===== src/rtl/slv_arbiter.sv =====
// slv_arbiter: three-channel beat arbiter with burst ownership feeding one
// registered output stage. A burst owner keeps the grant until its length
// is exhausted or the channel is disabled.
// Build option: define SLV_ARB_RR_EN for round-robin tie-breaking among equal
// priorities. When it is undefined, ties go to channel 0, then 1, then 2.
module slv_arbiter #(
  parameter int DATA_WIDTH = 32
) (
  input  logic                  clk_i,
  input  logic                  rst_i,
  input  logic                  slv0_req_i,
  input  logic [DATA_WIDTH-1:0] slv0_data_i,
  input  logic [1:0]            slv0_prio_i,
  input  logic [2:0]            slv0_len_i,
  input  logic                  slv0_en_i,
  output logic                  slv0_ack_o,
  input  logic                  slv1_req_i,
  input  logic [DATA_WIDTH-1:0] slv1_data_i,
  input  logic [1:0]            slv1_prio_i,
  input  logic [2:0]            slv1_len_i,
  input  logic                  slv1_en_i,
  output logic                  slv1_ack_o,
  input  logic                  slv2_req_i,
  input  logic [DATA_WIDTH-1:0] slv2_data_i,
  input  logic [1:0]            slv2_prio_i,
  input  logic [2:0]            slv2_len_i,
  input  logic                  slv2_en_i,
  output logic                  slv2_ack_o,
  output logic                  a2f_val_o,
  output logic [1:0]            a2f_id_o,
  output logic [DATA_WIDTH-1:0] a2f_data_o,
  input  logic                  f2a_rdy_i
);

  typedef enum logic {
    IDLE  = 1'b0,
    BURST = 1'b1
  } state_t;

  state_t                r_state;
  state_t                w_state_nxt;
  logic [1:0]            r_owner;
  logic [1:0]            w_owner_nxt;
  logic [2:0]            r_remaining;
  logic [2:0]            w_remaining_nxt;
  logic                  r_val;
  logic [1:0]            r_id;
  logic [DATA_WIDTH-1:0] r_data;

  logic [2:0]            w_req;
  logic [2:0]            w_en;
  logic [2:0]            w_elig;
  logic [1:0]            w_prio [3];
  logic [2:0]            w_len  [3];
  logic [DATA_WIDTH-1:0] w_data [3];

  logic                  w_load;
  logic                  w_any;
  logic [1:0]            w_min_prio;
  logic [1:0]            w_start;
  logic [1:0]            w_ord  [3];
  logic [1:0]            w_win;
  logic                  w_cap;
  logic                  w_cap_g;
  logic [1:0]            w_sel;

`ifdef SLV_ARB_RR_EN
  logic [1:0]            r_rr_last;
  logic [1:0]            w_rr_nxt;
`endif

  // Gather the per-channel ports into indexable form.
  always_comb begin
    w_req     = {slv2_req_i, slv1_req_i, slv0_req_i};
    w_en      = {slv2_en_i, slv1_en_i, slv0_en_i};
    w_elig    = w_req & w_en;
    w_prio[0] = slv0_prio_i;
    w_prio[1] = slv1_prio_i;
    w_prio[2] = slv2_prio_i;
    w_len[0]  = slv0_len_i;
    w_len[1]  = slv1_len_i;
    w_len[2]  = slv2_len_i;
    w_data[0] = slv0_data_i;
    w_data[1] = slv1_data_i;
    w_data[2] = slv2_data_i;
  end

  // Winner search: lowest priority value among eligible channels, ties
  // resolved by scanning from the tie-break start channel.
  always_comb begin
    w_any      = |w_elig;
    w_min_prio = 2'd3;
    if (w_elig[0] && (w_prio[0] < w_min_prio)) w_min_prio = w_prio[0];
    if (w_elig[1] && (w_prio[1] < w_min_prio)) w_min_prio = w_prio[1];
    if (w_elig[2] && (w_prio[2] < w_min_prio)) w_min_prio = w_prio[2];
`ifdef SLV_ARB_RR_EN
    w_start = (r_rr_last == 2'd2) ? 2'd0 : r_rr_last + 2'd1;
`else
    w_start = 2'd0;
`endif
    case (w_start)
      2'd1:    begin w_ord[0] = 2'd1; w_ord[1] = 2'd2; w_ord[2] = 2'd0; end
      2'd2:    begin w_ord[0] = 2'd2; w_ord[1] = 2'd0; w_ord[2] = 2'd1; end
      default: begin w_ord[0] = 2'd0; w_ord[1] = 2'd1; w_ord[2] = 2'd2; end
    endcase
    if (w_elig[w_ord[0]] && (w_prio[w_ord[0]] == w_min_prio))      w_win = w_ord[0];
    else if (w_elig[w_ord[1]] && (w_prio[w_ord[1]] == w_min_prio)) w_win = w_ord[1];
    else                                                          w_win = w_ord[2];
  end

  // Next-state, capture decision and burst bookkeeping.
  always_comb begin
    w_load          = !r_val || f2a_rdy_i;
    w_state_nxt     = r_state;
    w_owner_nxt     = r_owner;
    w_remaining_nxt = r_remaining;
    w_cap           = 1'b0;
    w_sel           = r_owner;
`ifdef SLV_ARB_RR_EN
    w_rr_nxt        = r_rr_last;
`endif
    case (r_state)
      IDLE: begin
        if (w_load && w_any) begin
          w_cap           = 1'b1;
          w_sel           = w_win;
          w_owner_nxt     = w_win;
          w_remaining_nxt = w_len[w_win];
`ifdef SLV_ARB_RR_EN
          w_rr_nxt        = w_win;
`endif
          if (w_len[w_win] != 3'd0) w_state_nxt = BURST;
        end
      end
      BURST: begin
        if (!w_en[r_owner]) begin
          w_state_nxt     = IDLE;
          w_remaining_nxt = 3'd0;
        end else if (w_req[r_owner] && w_load) begin
          w_cap           = 1'b1;
          w_remaining_nxt = r_remaining - 3'd1;
          if (r_remaining == 3'd1) w_state_nxt = IDLE;
        end
      end
      default: w_state_nxt = IDLE;
    endcase
    w_cap_g    = w_cap && !rst_i;
    slv0_ack_o = w_cap_g && (w_sel == 2'd0);
    slv1_ack_o = w_cap_g && (w_sel == 2'd1);
    slv2_ack_o = w_cap_g && (w_sel == 2'd2);
  end

  // FSM and burst registers.
  always_ff @(posedge clk_i) begin
    if (rst_i) begin
      r_state     <= IDLE;
      r_owner     <= '0;
      r_remaining <= '0;
    end else begin
      r_state     <= w_state_nxt;
      r_owner     <= w_owner_nxt;
      r_remaining <= w_remaining_nxt;
    end
  end

`ifdef SLV_ARB_RR_EN
  // Last burst-start winner, seeds the next tie-break scan.
  always_ff @(posedge clk_i) begin
    if (rst_i) r_rr_last <= 2'd2;
    else       r_rr_last <= w_rr_nxt;
  end
`endif

  // Output stage: load on capture, hold while stalled, drop valid when drained.
  always_ff @(posedge clk_i) begin
    if (rst_i) begin
      r_val  <= 1'b0;
      r_id   <= '0;
      r_data <= '0;
    end else if (w_cap) begin
      r_val  <= 1'b1;
      r_id   <= w_sel;
      r_data <= w_data[w_sel];
    end else if (f2a_rdy_i) begin
      r_val  <= 1'b0;
    end
  end

  assign a2f_val_o  = r_val;
  assign a2f_id_o   = r_id;
  assign a2f_data_o = r_data;

endmodule


===== config.mk =====
export PLATFORM = ihp-sg13g2
export DESIGN_NAME = slv_arbiter
export DESIGN_NICKNAME = d
export VERILOG_FILES = /design/src/rtl/slv_arbiter.sv
export SDC_FILE = /design/constraint.sdc
export NUM_CORES = 1
export LEC_CHECK = 0
export ABC_AREA = 1
export BUFFER_PORTS_ARGS = -buffer_cell sg13g2_buf_2
export CORE_AREA = 18 18 149 152
export CTS_CLUSTER_SIZE = 4
export DETAILED_ROUTE_END_ITERATION = 16
export DIE_AREA = 0 0 167 170
export GPL_TIMING_DRIVEN = 0
export PLACE_DENSITY = 0.71
export SYNTH_ARGS = -nofsm -noshare
export SYNTH_HDL_FRONTEND = slang
export SYNTH_SLANG_ARGS = --single-unit

===== constraint.sdc =====
create_clock -name clk_i -period 2.29 [get_ports clk_i]
set_clock_uncertainty 0.1 [all_clocks]
set_input_delay 0.1145 -clock clk_i [delete_from_list [all_inputs] [get_ports clk_i]]
set_output_delay 0.1145 -clock clk_i [all_outputs]
set_load 0.01 [all_outputs]

==> results of run 1 <==
-- layout make-up --
class	instances	area (um2)
sequential	41	2009
clock inverter	7	38.10
clock buffer	9	130.6
timing repair buffer	177	1579
inverter	21	123.4
buffer	20	324.8
fill	1097	9360
tie	41	297.6
multi-input combinational	358	3411
-- cell families (layout without fill, tap and decap cells) --
logic type	count (synthesis)	in the layout
and+or+nand+nor	299	299
other	1	41
buffers and inverters	41	234
AOI/OAI and AO/OA	58	58
DFF	41	41
xor gates and xnor gates	1	1
-- placed cells by master, fill, tap and decap left out, types with 2 or more instances in the layout --
master,n
nand2_1,87
nand2_2,100
nor2_2,66
tiehi,41
inv_2,5
nor2_1,16
buf_2,159
nor2b_1,4
nor4_1,2
buf_1,24
nand3_1,11
a21oi_2,3
dfrbpq_1,41
inv_1,23
and2_1,2
o21ai_1,40
nand2b_1,6
buf_4,10
dlygate4sd2_1,2
buf_8,9
a21oi_1,14
-- path summary, 6_finish.rpt --
path | start | endpoint | cells past startpoint
hold / removal | slv1_data_i[10] | a2f_data_o[10] | 5
setup / recovery | r_owner[0] | a2f_data_o[7] | 14
hold reg to reg | a2f_id_o[1] | a2f_id_o[1] | 2
setup reg to reg | r_owner[0] | a2f_data_o[7] | 14
-- tightest hold or removal path: cells and delay by family --
family / cells / cell delay (ns)
and+or+nand+nor: 4 / 0.15
buffers and inverters: 1 / 0.06
-- repair_timing --
item / 4_1_cts / 5_1_grt
setup buffers: 0 / 0
hold endpoints to repair: 3 / 0
hold buffers: 1 / 0
resized for setup: 0 / 1
endpoints found under the setup margin: 0 / 23
-- stage by stage --
| step | cell area [um2] | util | std cells | hold slack [ns] |
|---|---|---|---|---|
| floorplan | 6165 | - | 481 | 0.1768 |
| global placement | 7581 | 0.4389 | 637 | 0.2285 |
| detailed placement | 7726 | 0.4473 | 657 | 0.2315 |
| CTS | 7911 | 0.4580 | 674 | 0.01396 |
| global route | 7913 | 0.4581 | 674 | 0.01401 |
| finish | 7913 | 0.4581 | 674 | 0.02883 |
-- registers in the layout, summed over array words and instances, names as in the netlist --
name         flops
a2f_data_o      32
r_remaining      3
a2f_id_o         2
r_state          1
r_owner          2
a2f_val_o        1
-- power by group --
part           total, uW  switching, uW  internal, uW
Clock                329            175           154
Combinational        975            555           420
Sequential          1190           46.6          1140
-- metal layers --
| layer | vias to the layer above | track usage | part of all wire |
|---|---|---|---|
| Metal4 | 0 | 0 | 0.020 |
| Metal2 | 1428 | 0.2044 | 0.57 |
| Metal1 | 1830 | - | - |
| Metal3 | 55 | 0.1147 | 0.41 |
| Metal5 | - | 0 | 0 |
==> reports/qor.txt, run 1 <==
Via/cell ratio = 4.915
Starting DRT DRC Count = 161
Pwr Density = 314.6 nW/um2
Vias in the first global route = 3510
Ant. Diodes = 0
Setup total negative slack = 0 ns
Fmax = 502.6 MHz
DRC viols = 0
Total Power = 2490 uW
# setup viols final = 0
Pre-CTS setup slack = 0.1472 ns
Area growth from synthesis to layout = 34.68%
Synth top cells by count = nand2_2, nand2_1, nor2_2
DR WL Metal4 = 330 um
Final hold violations = 0
Critical Path, Cell by Cell = inv_1 > nand2b_1 > nand2_1 > o21ai_1 > nand2_1 > inv_1 > a21oi_1 > inv_2 > buf_2 > buf_2 > buf_1 > buf_1 > o21ai_1 > nor2_2
Top delay family on crit path = buffers and inverters
Seq/Total Area, Yosys = 0.3419
GRT Total Usage = 0.07677
Crit path buf inv count = 7
Worst setup margin = 0.3002 ns
Die height = 170 um
Critical path type = reg2reg
Syn Std Cell Area = 5875 um2
Most common cell in the synthesized netlist = nand2_2
Critical path arrival = 2.00 ns
Core Rows = 35
Critical path peak fanout = 8
Top cell type by total area after synthesis = dfrbpq_1
Total grt overflow = 0
Slew HR = 0.8717
Root Buffer = buf_4
Routed len/inst = 24.05 um
Cell at the slowest stage of the critical path = dfrbpq_1
Antenna violations before repair = 0
Metal3 wire length = 6684 um
Simple-gate share of the synthesized area = 0.4852
Ranking of synthesized cells by area = dfrbpq_1, nand2_2, nor2_2
Pre-antenna DRT Iters = 4
Total wire length = 16210 um
Outcome = completed
DIE AREA = 28390 um2
Initial Util = 0.3401
First-pass GRT wire length = 24210 um
Core area = 17270 um2
Synth Area per Inst = 13.32 um2
Die X = 167 um
Max Slew Vio Count = 0
Clock transition at the registers of the reported paths = 0.05 ns
Cell variety after synth = 29
Crit end category = flop
Max cap viols = 0
Via count = 3313
Routed Antenna Nets = 0
Fin crit period = 1.990 ns
Worst reg2reg setup slack = 0.30 ns
Unrepaired setup endpoints after global routing = false
Post-synth top flop = dfrbpq_1
Number of well taps = 0
Post-Synthesis Cells = 441
Final period util = 0.8689
CTS Buf Count = 9
Synthesized-area fraction occupied by xor and xnor cells = 0.002471
Required @ worst endpoint = 2.30 ns
Clock Path Buffers = 2
Largest net degree at the start of global routing = 9
Yosys reg bits = 41
Crit path largest cell delay = 0.21 ns
GP Congestion = 0.5782
Metal2 WL = 9196 um
Clock Sinks = 41
Compound-gate portion of the synthesized area = 0.09296
Leakage = 0.6284 uW
Clock latency on the worst-skew pair = 0.23 ns
Largest family of logic cells by synthesized area = simple AND/OR/NAND/NOR gates
Critical path startpoint category = flop
Hpwl dp = 13960 um
Max VDD drop = 9.526 mV
Total Nets Final = 789
Synth top area share = 0.3419
Htree depth = 3
Share of cells above drive strength 1 = 0.5252
Max-fanout violation count = 0
Yosys warns = 1
Hold Crit Class = in2reg
Worst-margin pin slew = 0.3216 ns
Number of port buffers = 156
TritonCTS clock tree = done
I/O pins = 158
Mux cell area share after synthesis = 0
Note: power is estimated with default switching activity, not from simulation.
==> run 2: changes to the inputs <==
- CORE_AREA: 18 18 149 152 -> 18 18 143 158
- DIE_AREA: 0 0 167 170 -> 0 0 161 176
==> run 2 against run 1 <==
Compared with the run above:
- critical path depth unchanged
- sequential power about the same
- largest power group unchanged
- hold slack got worse by 0.0054 ns
- highest routed layer unchanged
- utilization increased by 0.97 points
- final cell count unchanged
- critical endpoint is now a2f_data_o[15]
- register-to-register slack improved by 0.03 ns
- maximum frequency increased by 1.3%
- sequential cell count unchanged
- total power about the same
- global-route usage increased by 0.13 points
==> reports/qor.txt, run 2 (synthesis gave the netlist of run 1 again) <==
Share of cells above drive strength 1 = 0.5267 (was 0.5252)
Max Slew Vio Count = 0 (unchanged)
Routed Antenna Nets = 0 (unchanged)
Max reg flops = 32 (unchanged)
CTS Buf Count = 9 (unchanged)
Critical Path, Cell by Cell = inv_1 > nand2b_1 > nand2_1 > o21ai_1 > nand2_1 > inv_1 > a21oi_1 > inv_2 > buf_2 > buf_2 > buf_4 > buf_1 > o21ai_1 > nor2_2 (was inv_1 > nand2b_1 > nand2_1 > o21ai_1 > nand2_1 > inv_1 > a21oi_1 > inv_2 > buf_2 > buf_2 > buf_1 > buf_1 > o21ai_1 > nor2_2)
Routed len/inst = 24.29 um (was 24.05 um)
Fin crit period = 1.964 ns (was 1.990 ns)
Via count = 3355 (was 3313)
GRT Total Usage = 0.07811 (was 0.07677)
Setup total negative slack = 0 ns (unchanged)
Design area = 7914 um2 (was 7913 um2)
# setup viols final = 0 (unchanged)
DRC viols = 0 (unchanged)
Largest net degree at the start of global routing = 9 (unchanged)
Required @ worst endpoint = 2.30 ns (about the same)
Vias in the first global route = 3507 (was 3510)
Clock transition at the registers of the reported paths = 0.05 ns (about the same)
Most common cell after layout, fill and taps aside = buf_2 (unchanged)
DIE AREA = 28340 um2 (was 28390 um2)
Core area = 16920 um2 (was 17270 um2)
Clock Sinks = 41 (unchanged)
Metal2 WL = 9305 um (was 9196 um)
Clock Path Buffers = 2 (unchanged)
WHS Path Cells = 4 (was 5)
Hold Crit Class = in2reg (unchanged)
Final hold violations = 0 (unchanged)
Core Rows = 36 (was 35)
Worst reg2reg setup slack = 0.33 ns (was 0.30 ns)
Crit end category = flop (unchanged)
Critical path arrival = 1.97 ns (was 2.00 ns)
Root Buffer = buf_4 (unchanged)
Unrepaired setup endpoints after global routing = false (unchanged)
Initial Util = 0.3473 (was 0.3401)
I/O pins = 158 (unchanged)
Max VDD drop = 15.89 mV (was 9.526 mV)
Pre-antenna DRT Iters = 4 (unchanged)
Number of port buffers = 156 (unchanged)
Die height = 176 um (was 170 um)
Total grt overflow = 0 (unchanged)
Fmax = 509.2 MHz (was 502.6 MHz)
Leakage = 0.5992 uW (was 0.6284 uW)
Ant. Diodes = 0 (unchanged)
GP Congestion = 0.5728 (was 0.5782)
Commonest cells after routing, fill and taps aside = buf_2, nand2_2, nand2_1 (unchanged)
Pwr Density = 314.7 nW/um2 (was 314.6 nW/um2)
TritonCTS clock tree = done (unchanged)
Htree depth = 3 (unchanged)
Worst-margin pin slew = 0.2946 ns (was 0.3216 ns)
Pre-CTS setup slack = 0.2090 ns (was 0.1472 ns)
Outcome = completed (unchanged)
Via/cell ratio = 4.978 (was 4.915)
Crit Reg-Reg Endpoint = a2f_data_o[15] (was a2f_data_o[7])
Total Nets Final = 789 (unchanged)
Metal3 wire length = 6815 um (was 6684 um)
Worst setup margin = 0.3262 ns (was 0.3002 ns)
DR WL Metal4 = 251 um (was 330 um)
Slew HR = 0.8825 (was 0.8717)
Max-fanout violation count = 0 (unchanged)
Area of placed instances = 7726 um2 (unchanged)
Number of well taps = 0 (unchanged)
Crit path largest cell delay = 0.20 ns (was 0.21 ns)
Worst hold endpoint = a2f_val_o (was a2f_data_o[10])
Starting DRT DRC Count = 145 (was 161)
Critical path peak fanout = 8 (unchanged)
Max cap viols = 0 (unchanged)
Final period util = 0.8576 (was 0.8689)
Antenna violations before repair = 0 (unchanged)
Hpwl dp = 14210 um (was 13960 um)
Total Power = 2490 uW (about the same)
Reg2Reg Launch Point = r_owner[0] (unchanged)
Crit path buf inv count = 7 (unchanged)
Total wire length = 16370 um (was 16210 um)
Area growth from synthesis to layout = 34.71% (was 34.68%)
Top delay family on crit path = buffers and inverters (unchanged)
First-pass GRT wire length = 24520 um (was 24210 um)
R2R cell count = 14 (unchanged)
Hold Startpoint = f2a_rdy_i (was slv1_data_i[10])
Critical path type = reg2reg (unchanged)
Clock latency on the worst-skew pair = 0.23 ns (about the same)
Critical path startpoint category = flop (unchanged)
Postcts setup bufs = 0 (unchanged)
Die X = 161 um (was 167 um)
Top Layer Used = Metal4 (unchanged)
Cell at the slowest stage of the critical path = dfrbpq_1 (unchanged)
[run 2: cell count changes in the layout (fill, tap and decap cells not counted)]
cell	before	now
buf_1	24	23
buf_2	159	160
[run 2: report_power, final]
part	switching [uW]	internal (uW)
Clock	179	154
Combinational	552	421
Sequential	46.0	1140
Total	777	1710
[run 2: worst max path at each step]
stage | startpoint | end | slack [ns] | cells past startpoint
floorplan | slv1_en_i | a2f_data_o[3] | 0.85 | 17
global placement | r_owner[0] | a2f_data_o[11] | 0.54 | 12
detailed placement | r_owner[0] | a2f_data_o[13] | 0.21 | 14
CTS | r_owner[0] | a2f_data_o[13] | 0.19 | 14
global route | r_owner[0] | a2f_data_o[15] | 0.09 | 14
finish | r_owner[0] | a2f_data_o[15] | 0.33 | 14
[run 2: repair_timing]
item | 4_1_cts | 5_1_grt
gates resized for setup | 0 | 2
hold buffers | 1 | 0
endpoints found under the hold margin | 3 | 0
setup endpoints to repair | 0 | 11
[run 2: worst reg2reg max path, stage delays in order, from the launching register on]
cell      delay, ns
dfrbpq_1       0.20
inv_1          0.08
nand2b_1       0.05
nand2_1        0.06
o21ai_1        0.13
nand2_1        0.10
inv_1          0.11
a21oi_1        0.19
inv_2          0.07
buf_2          0.09
buf_2          0.15
buf_4          0.14
buf_1          0.19
o21ai_1        0.12
nor2_2         0.07
[run 2: area by class of cell]
class / count / area, um2
inverter: 21 / 123.4
tie: 41 / 297.6
multi-input combinational: 358 / 3411
clock buffer: 9 / 130.6
fill: 1103 / 9003
buffer: 20 / 324.8
timing repair buffer: 177 / 1580
clock inverter: 7 / 38.10
sequential: 41 / 2009
[run 2: per-stage QoR]
step,utilization,std cells,hold WS [ns]
global placement,0.4481,637,0.2238
detailed placement,0.4567,657,0.2296
finish,0.4678,674,0.02341
floorplan,-,481,0.1768
global route,0.4678,674,0.005126
CTS,0.4676,674,0.01296
[run 2: metal layers]
metal / vias up / GRT usage
Metal1: 1832 / -
Metal2: 1466 / 0.2075
Metal3: 57 / 0.1160
Metal4: 0 / 0
Metal5: - / 0
==> run 3: changes to the inputs <==
- PLACE_DENSITY: 0.71 -> 0.73
- TNS_END_PERCENT: unset -> 10
- clock period: 2.29 -> 1.77 ns (I/O delays scaled with it)
==> run 3 against run 2 <==
Compared with the run above:
- largest cell class unchanged
- critical endpoint is now a2f_data_o[23]
- sequential power increased by 31%
- cell area up 8.6%
- register-to-register slack lost 0.20 ns
- largest power group unchanged
- setup slack worse by 0.22 ns
- hold slack lost 0.011 ns
- critical path type is now in2reg
- sequential cell count is the same
- count of clock-buffer cells in the layout unchanged
- global-route usage grew 0.45 points
==> reports/qor.txt, run 3 (synthesis gave the netlist of run 1 again) <==
Pwr Density = 391.7 nW/um2 (was 314.7 nW/um2)
Core area = 16920 um2 (unchanged)
Core Rows = 36 (unchanged)
Setup total negative slack = 0 ns (unchanged)
Clock transition at the registers of the reported paths = 0.05 ns (about the same)
CP startpoint = slv0_prio_i[1] (was r_owner[0])
GP Congestion = 0.5654 (was 0.5728)
Fmax = 600.8 MHz
Critical path peak fanout = 8 (unchanged)
First-pass GRT wire length = 25800 um (was 24520 um)
Total grt overflow = 0 (unchanged)
Clock Path Buffers = 2 (unchanged)
Final period util = 0.9403
Reg2Reg Launch Point = r_owner[0] (unchanged)
Ant. Diodes = 0 (unchanged)
Most common cell after layout, fill and taps aside = buf_2 (unchanged)
Pre-CTS setup slack = -0.3150 ns (was 0.2090 ns)
Die height = 176 um (unchanged)
Starting DRT DRC Count = 191 (was 145)
Logic pwr share = 0.416 (was 0.391)
Worst setup margin = 0.1056 ns (was 0.3262 ns)
Max VDD drop = 7.791 mV (was 15.89 mV)
Critical path endpoint = a2f_data_o[23] (was a2f_data_o[15])
Total Nets Final = 832 (was 789)
R2R cell count = 14 (unchanged)
Critical path startpoint category = input pin (was flop)
# setup viols final = 0 (unchanged)
Multi-input logic area = 3442 um2 (was 3411 um2)
DRC viols = 0 (unchanged)
TritonCTS clock tree = done (unchanged)
Final core occ = 0.5082 (was 0.4678)
GRT Total Usage = 0.08262 (was 0.07811)
Inst Count DP = 657 (unchanged)
Internal = 2313 uW (was 1713 uW)
Max reg flops = 32 (unchanged)
P_sw = 1054 uW (was 776.7 uW)
Leakage = 0.5776 uW (was 0.5992 uW)
Die X = 161 um (unchanged)
Max Slew Vio Count = 0 (unchanged)
Number of port buffers = 156 (unchanged)
Storage element area = 2010 um2 (was 2009 um2)
Antenna violations before repair = 0 (unchanged)
Worst reg2reg setup slack = 0.13 ns (was 0.33 ns)
Sequential Power Share = 0.456 (was 0.476)
Slew HR = 0.9193 (was 0.8825)
Fillers = 1026 (was 1103)
Routed len/inst = 25.12 um (was 24.29 um)
Final hold violations = 0 (unchanged)
Commonest cells after routing, fill and taps aside = buf_2, nand2_2, nand2_1 (unchanged)
Clock latency on the worst-skew pair = 0.23 ns (about the same)
Via/cell ratio = 5.078 (was 4.978)
Share of cells above drive strength 1 = 0.5258 (was 0.5267)
I/O pins = 158 (unchanged)
Pre-antenna DRT Iters = 4 (unchanged)
Sw Ratio = 0.3129 (was 0.3119)
Hpwl dp = 14550 um (was 14210 um)
Max cap viols = 0 (unchanged)
Number of well taps = 0 (unchanged)
Hold Crit Class = in2reg (unchanged)
Required @ worst endpoint = 1.78 ns (was 2.30 ns)
Clock Sinks = 41 (unchanged)
Root Buffer = buf_4 (unchanged)
Outcome = completed (unchanged)
Critical path arrival = 1.68 ns (was 1.97 ns)
Hold Startpoint = slv2_data_i[3] (was f2a_rdy_i)
Critical path type = in2reg (was reg2reg)
CTS Buf Count = 9 (unchanged)
Vias in the first global route = 3672 (was 3507)
Htree depth = 3 (unchanged)
Fin crit period = 1.664 ns
Total wire length = 18010 um (was 16370 um)
Largest net degree at the start of global routing = 9 (unchanged)
Initial Util = 0.3473 (unchanged)
Crit end category = flop (unchanged)
DIE AREA = 28340 um2 (unchanged)
Worst-margin pin slew = 0.2023 ns (was 0.2946 ns)
Unrepaired setup endpoints after global routing = true (was false)
Max-fanout violation count = 0 (unchanged)
Post-Layout Cell Count = 717 (was 674)
Routed Antenna Nets = 0 (unchanged)
Crit Reg-Reg Endpoint = a2f_data_o[15] (unchanged)
Area growth from synthesis to layout = 46.32% (was 34.71%)
Clock power share = 0.127 (was 0.134)
Via count = 3641 (was 3355)
## run 3: changes by cell type in the layout (fill, tap and decap cells not counted), sizes merged
cell         before  now
dlygate4sd3       1   28
buf             202  218
## run 3: repair_timing
action                                  in CTS  in global routing
hold buffers                                14                 14
endpoints found under the hold margin       14                 11
pin swaps                                    3                  8
resized for setup                           12                 16
endpoints found under the setup margin      35                 37
setup buffers                                1                 15
## run 3: power by group through the flow
stage / Sequential (uW) / Clock [uW] / Combinational [uW]
6_report: 1540 / 429 / 1400
3_5_place_dp: 1550 / 0 / 1280
2_1_floorplan: 1570 / 0 / 786
3_3_place_gp: 1540 / 0 / 1190
5_1_grt: 1550 / 489 / 1540
4_1_cts: 1540 / 448 / 1320
## run 3: how the worst min path moves through the flow
| stage | slack (ns) | depth (start not counted) | end |
|---|---|---|---|
| after global routing | -0.004 | 5 | a2f_data_o[18] |
| after CTS | 0.0003 | 5 | a2f_data_o[29] |
| after floorplan | 0.15 | 3 | a2f_val_o |
| final | 0.01 | 5 | a2f_data_o[3] |
| after global placement | 0.21 | 2 | r_owner[0] |
| after detailed placement | 0.22 | 2 | a2f_id_o[1] |
## run 3: worst max-delay path, stage by stage
cell     delay (ns)
buf_2          0.07
inv_1          0.05
nand4_1        0.14
nand2_1        0.08
nand2_2        0.06
nand2_2        0.04
nand2_2        0.08
a21oi_2        0.12
nand2_2        0.10
a21oi_2        0.16
inv_2          0.08
nor2_2         0.16
buf_8          0.13
buf_4          0.14
nand2_2        0.07
nand2_2        0.04
nor2_2         0.04
nor2_2         0.04
## run 3: per-layer routing
layer | vias to the layer above | GRT usage | wire [um]
Metal1 | 1917 | - | -
Metal2 | 1602 | 0.2204 | 10190
Metal3 | 122 | 0.1170 | 6969
Metal4 | 0 | 0.006600 | 850
Metal5 | - | 0 | 0
## run 3: layout make-up
cell class | count | share of cell area
plain buffers | 20 | 0.03799
clock buffers | 9 | 0.01520
tie cells | 41 | 0.03461
clock inverters | 7 | 0.004432
multi-input cells | 358 | 0.4004
inverters | 21 | 0.01477
flip-flops and latches | 41 | 0.2339
repair buffers | 220 | 0.2588
## run 3: metrics by stage
step           power, uW  cell area [um2]  hold slack (ns)
3_3_place_gp        2736             7581           0.2127
2_1_floorplan       2355             6165           0.1508
3_5_place_dp        2832             7726           0.2229
6_report            3368             8597          0.01258
5_1_grt             3578             8597        -0.003776
4_1_cts             3303             8159        0.0003261
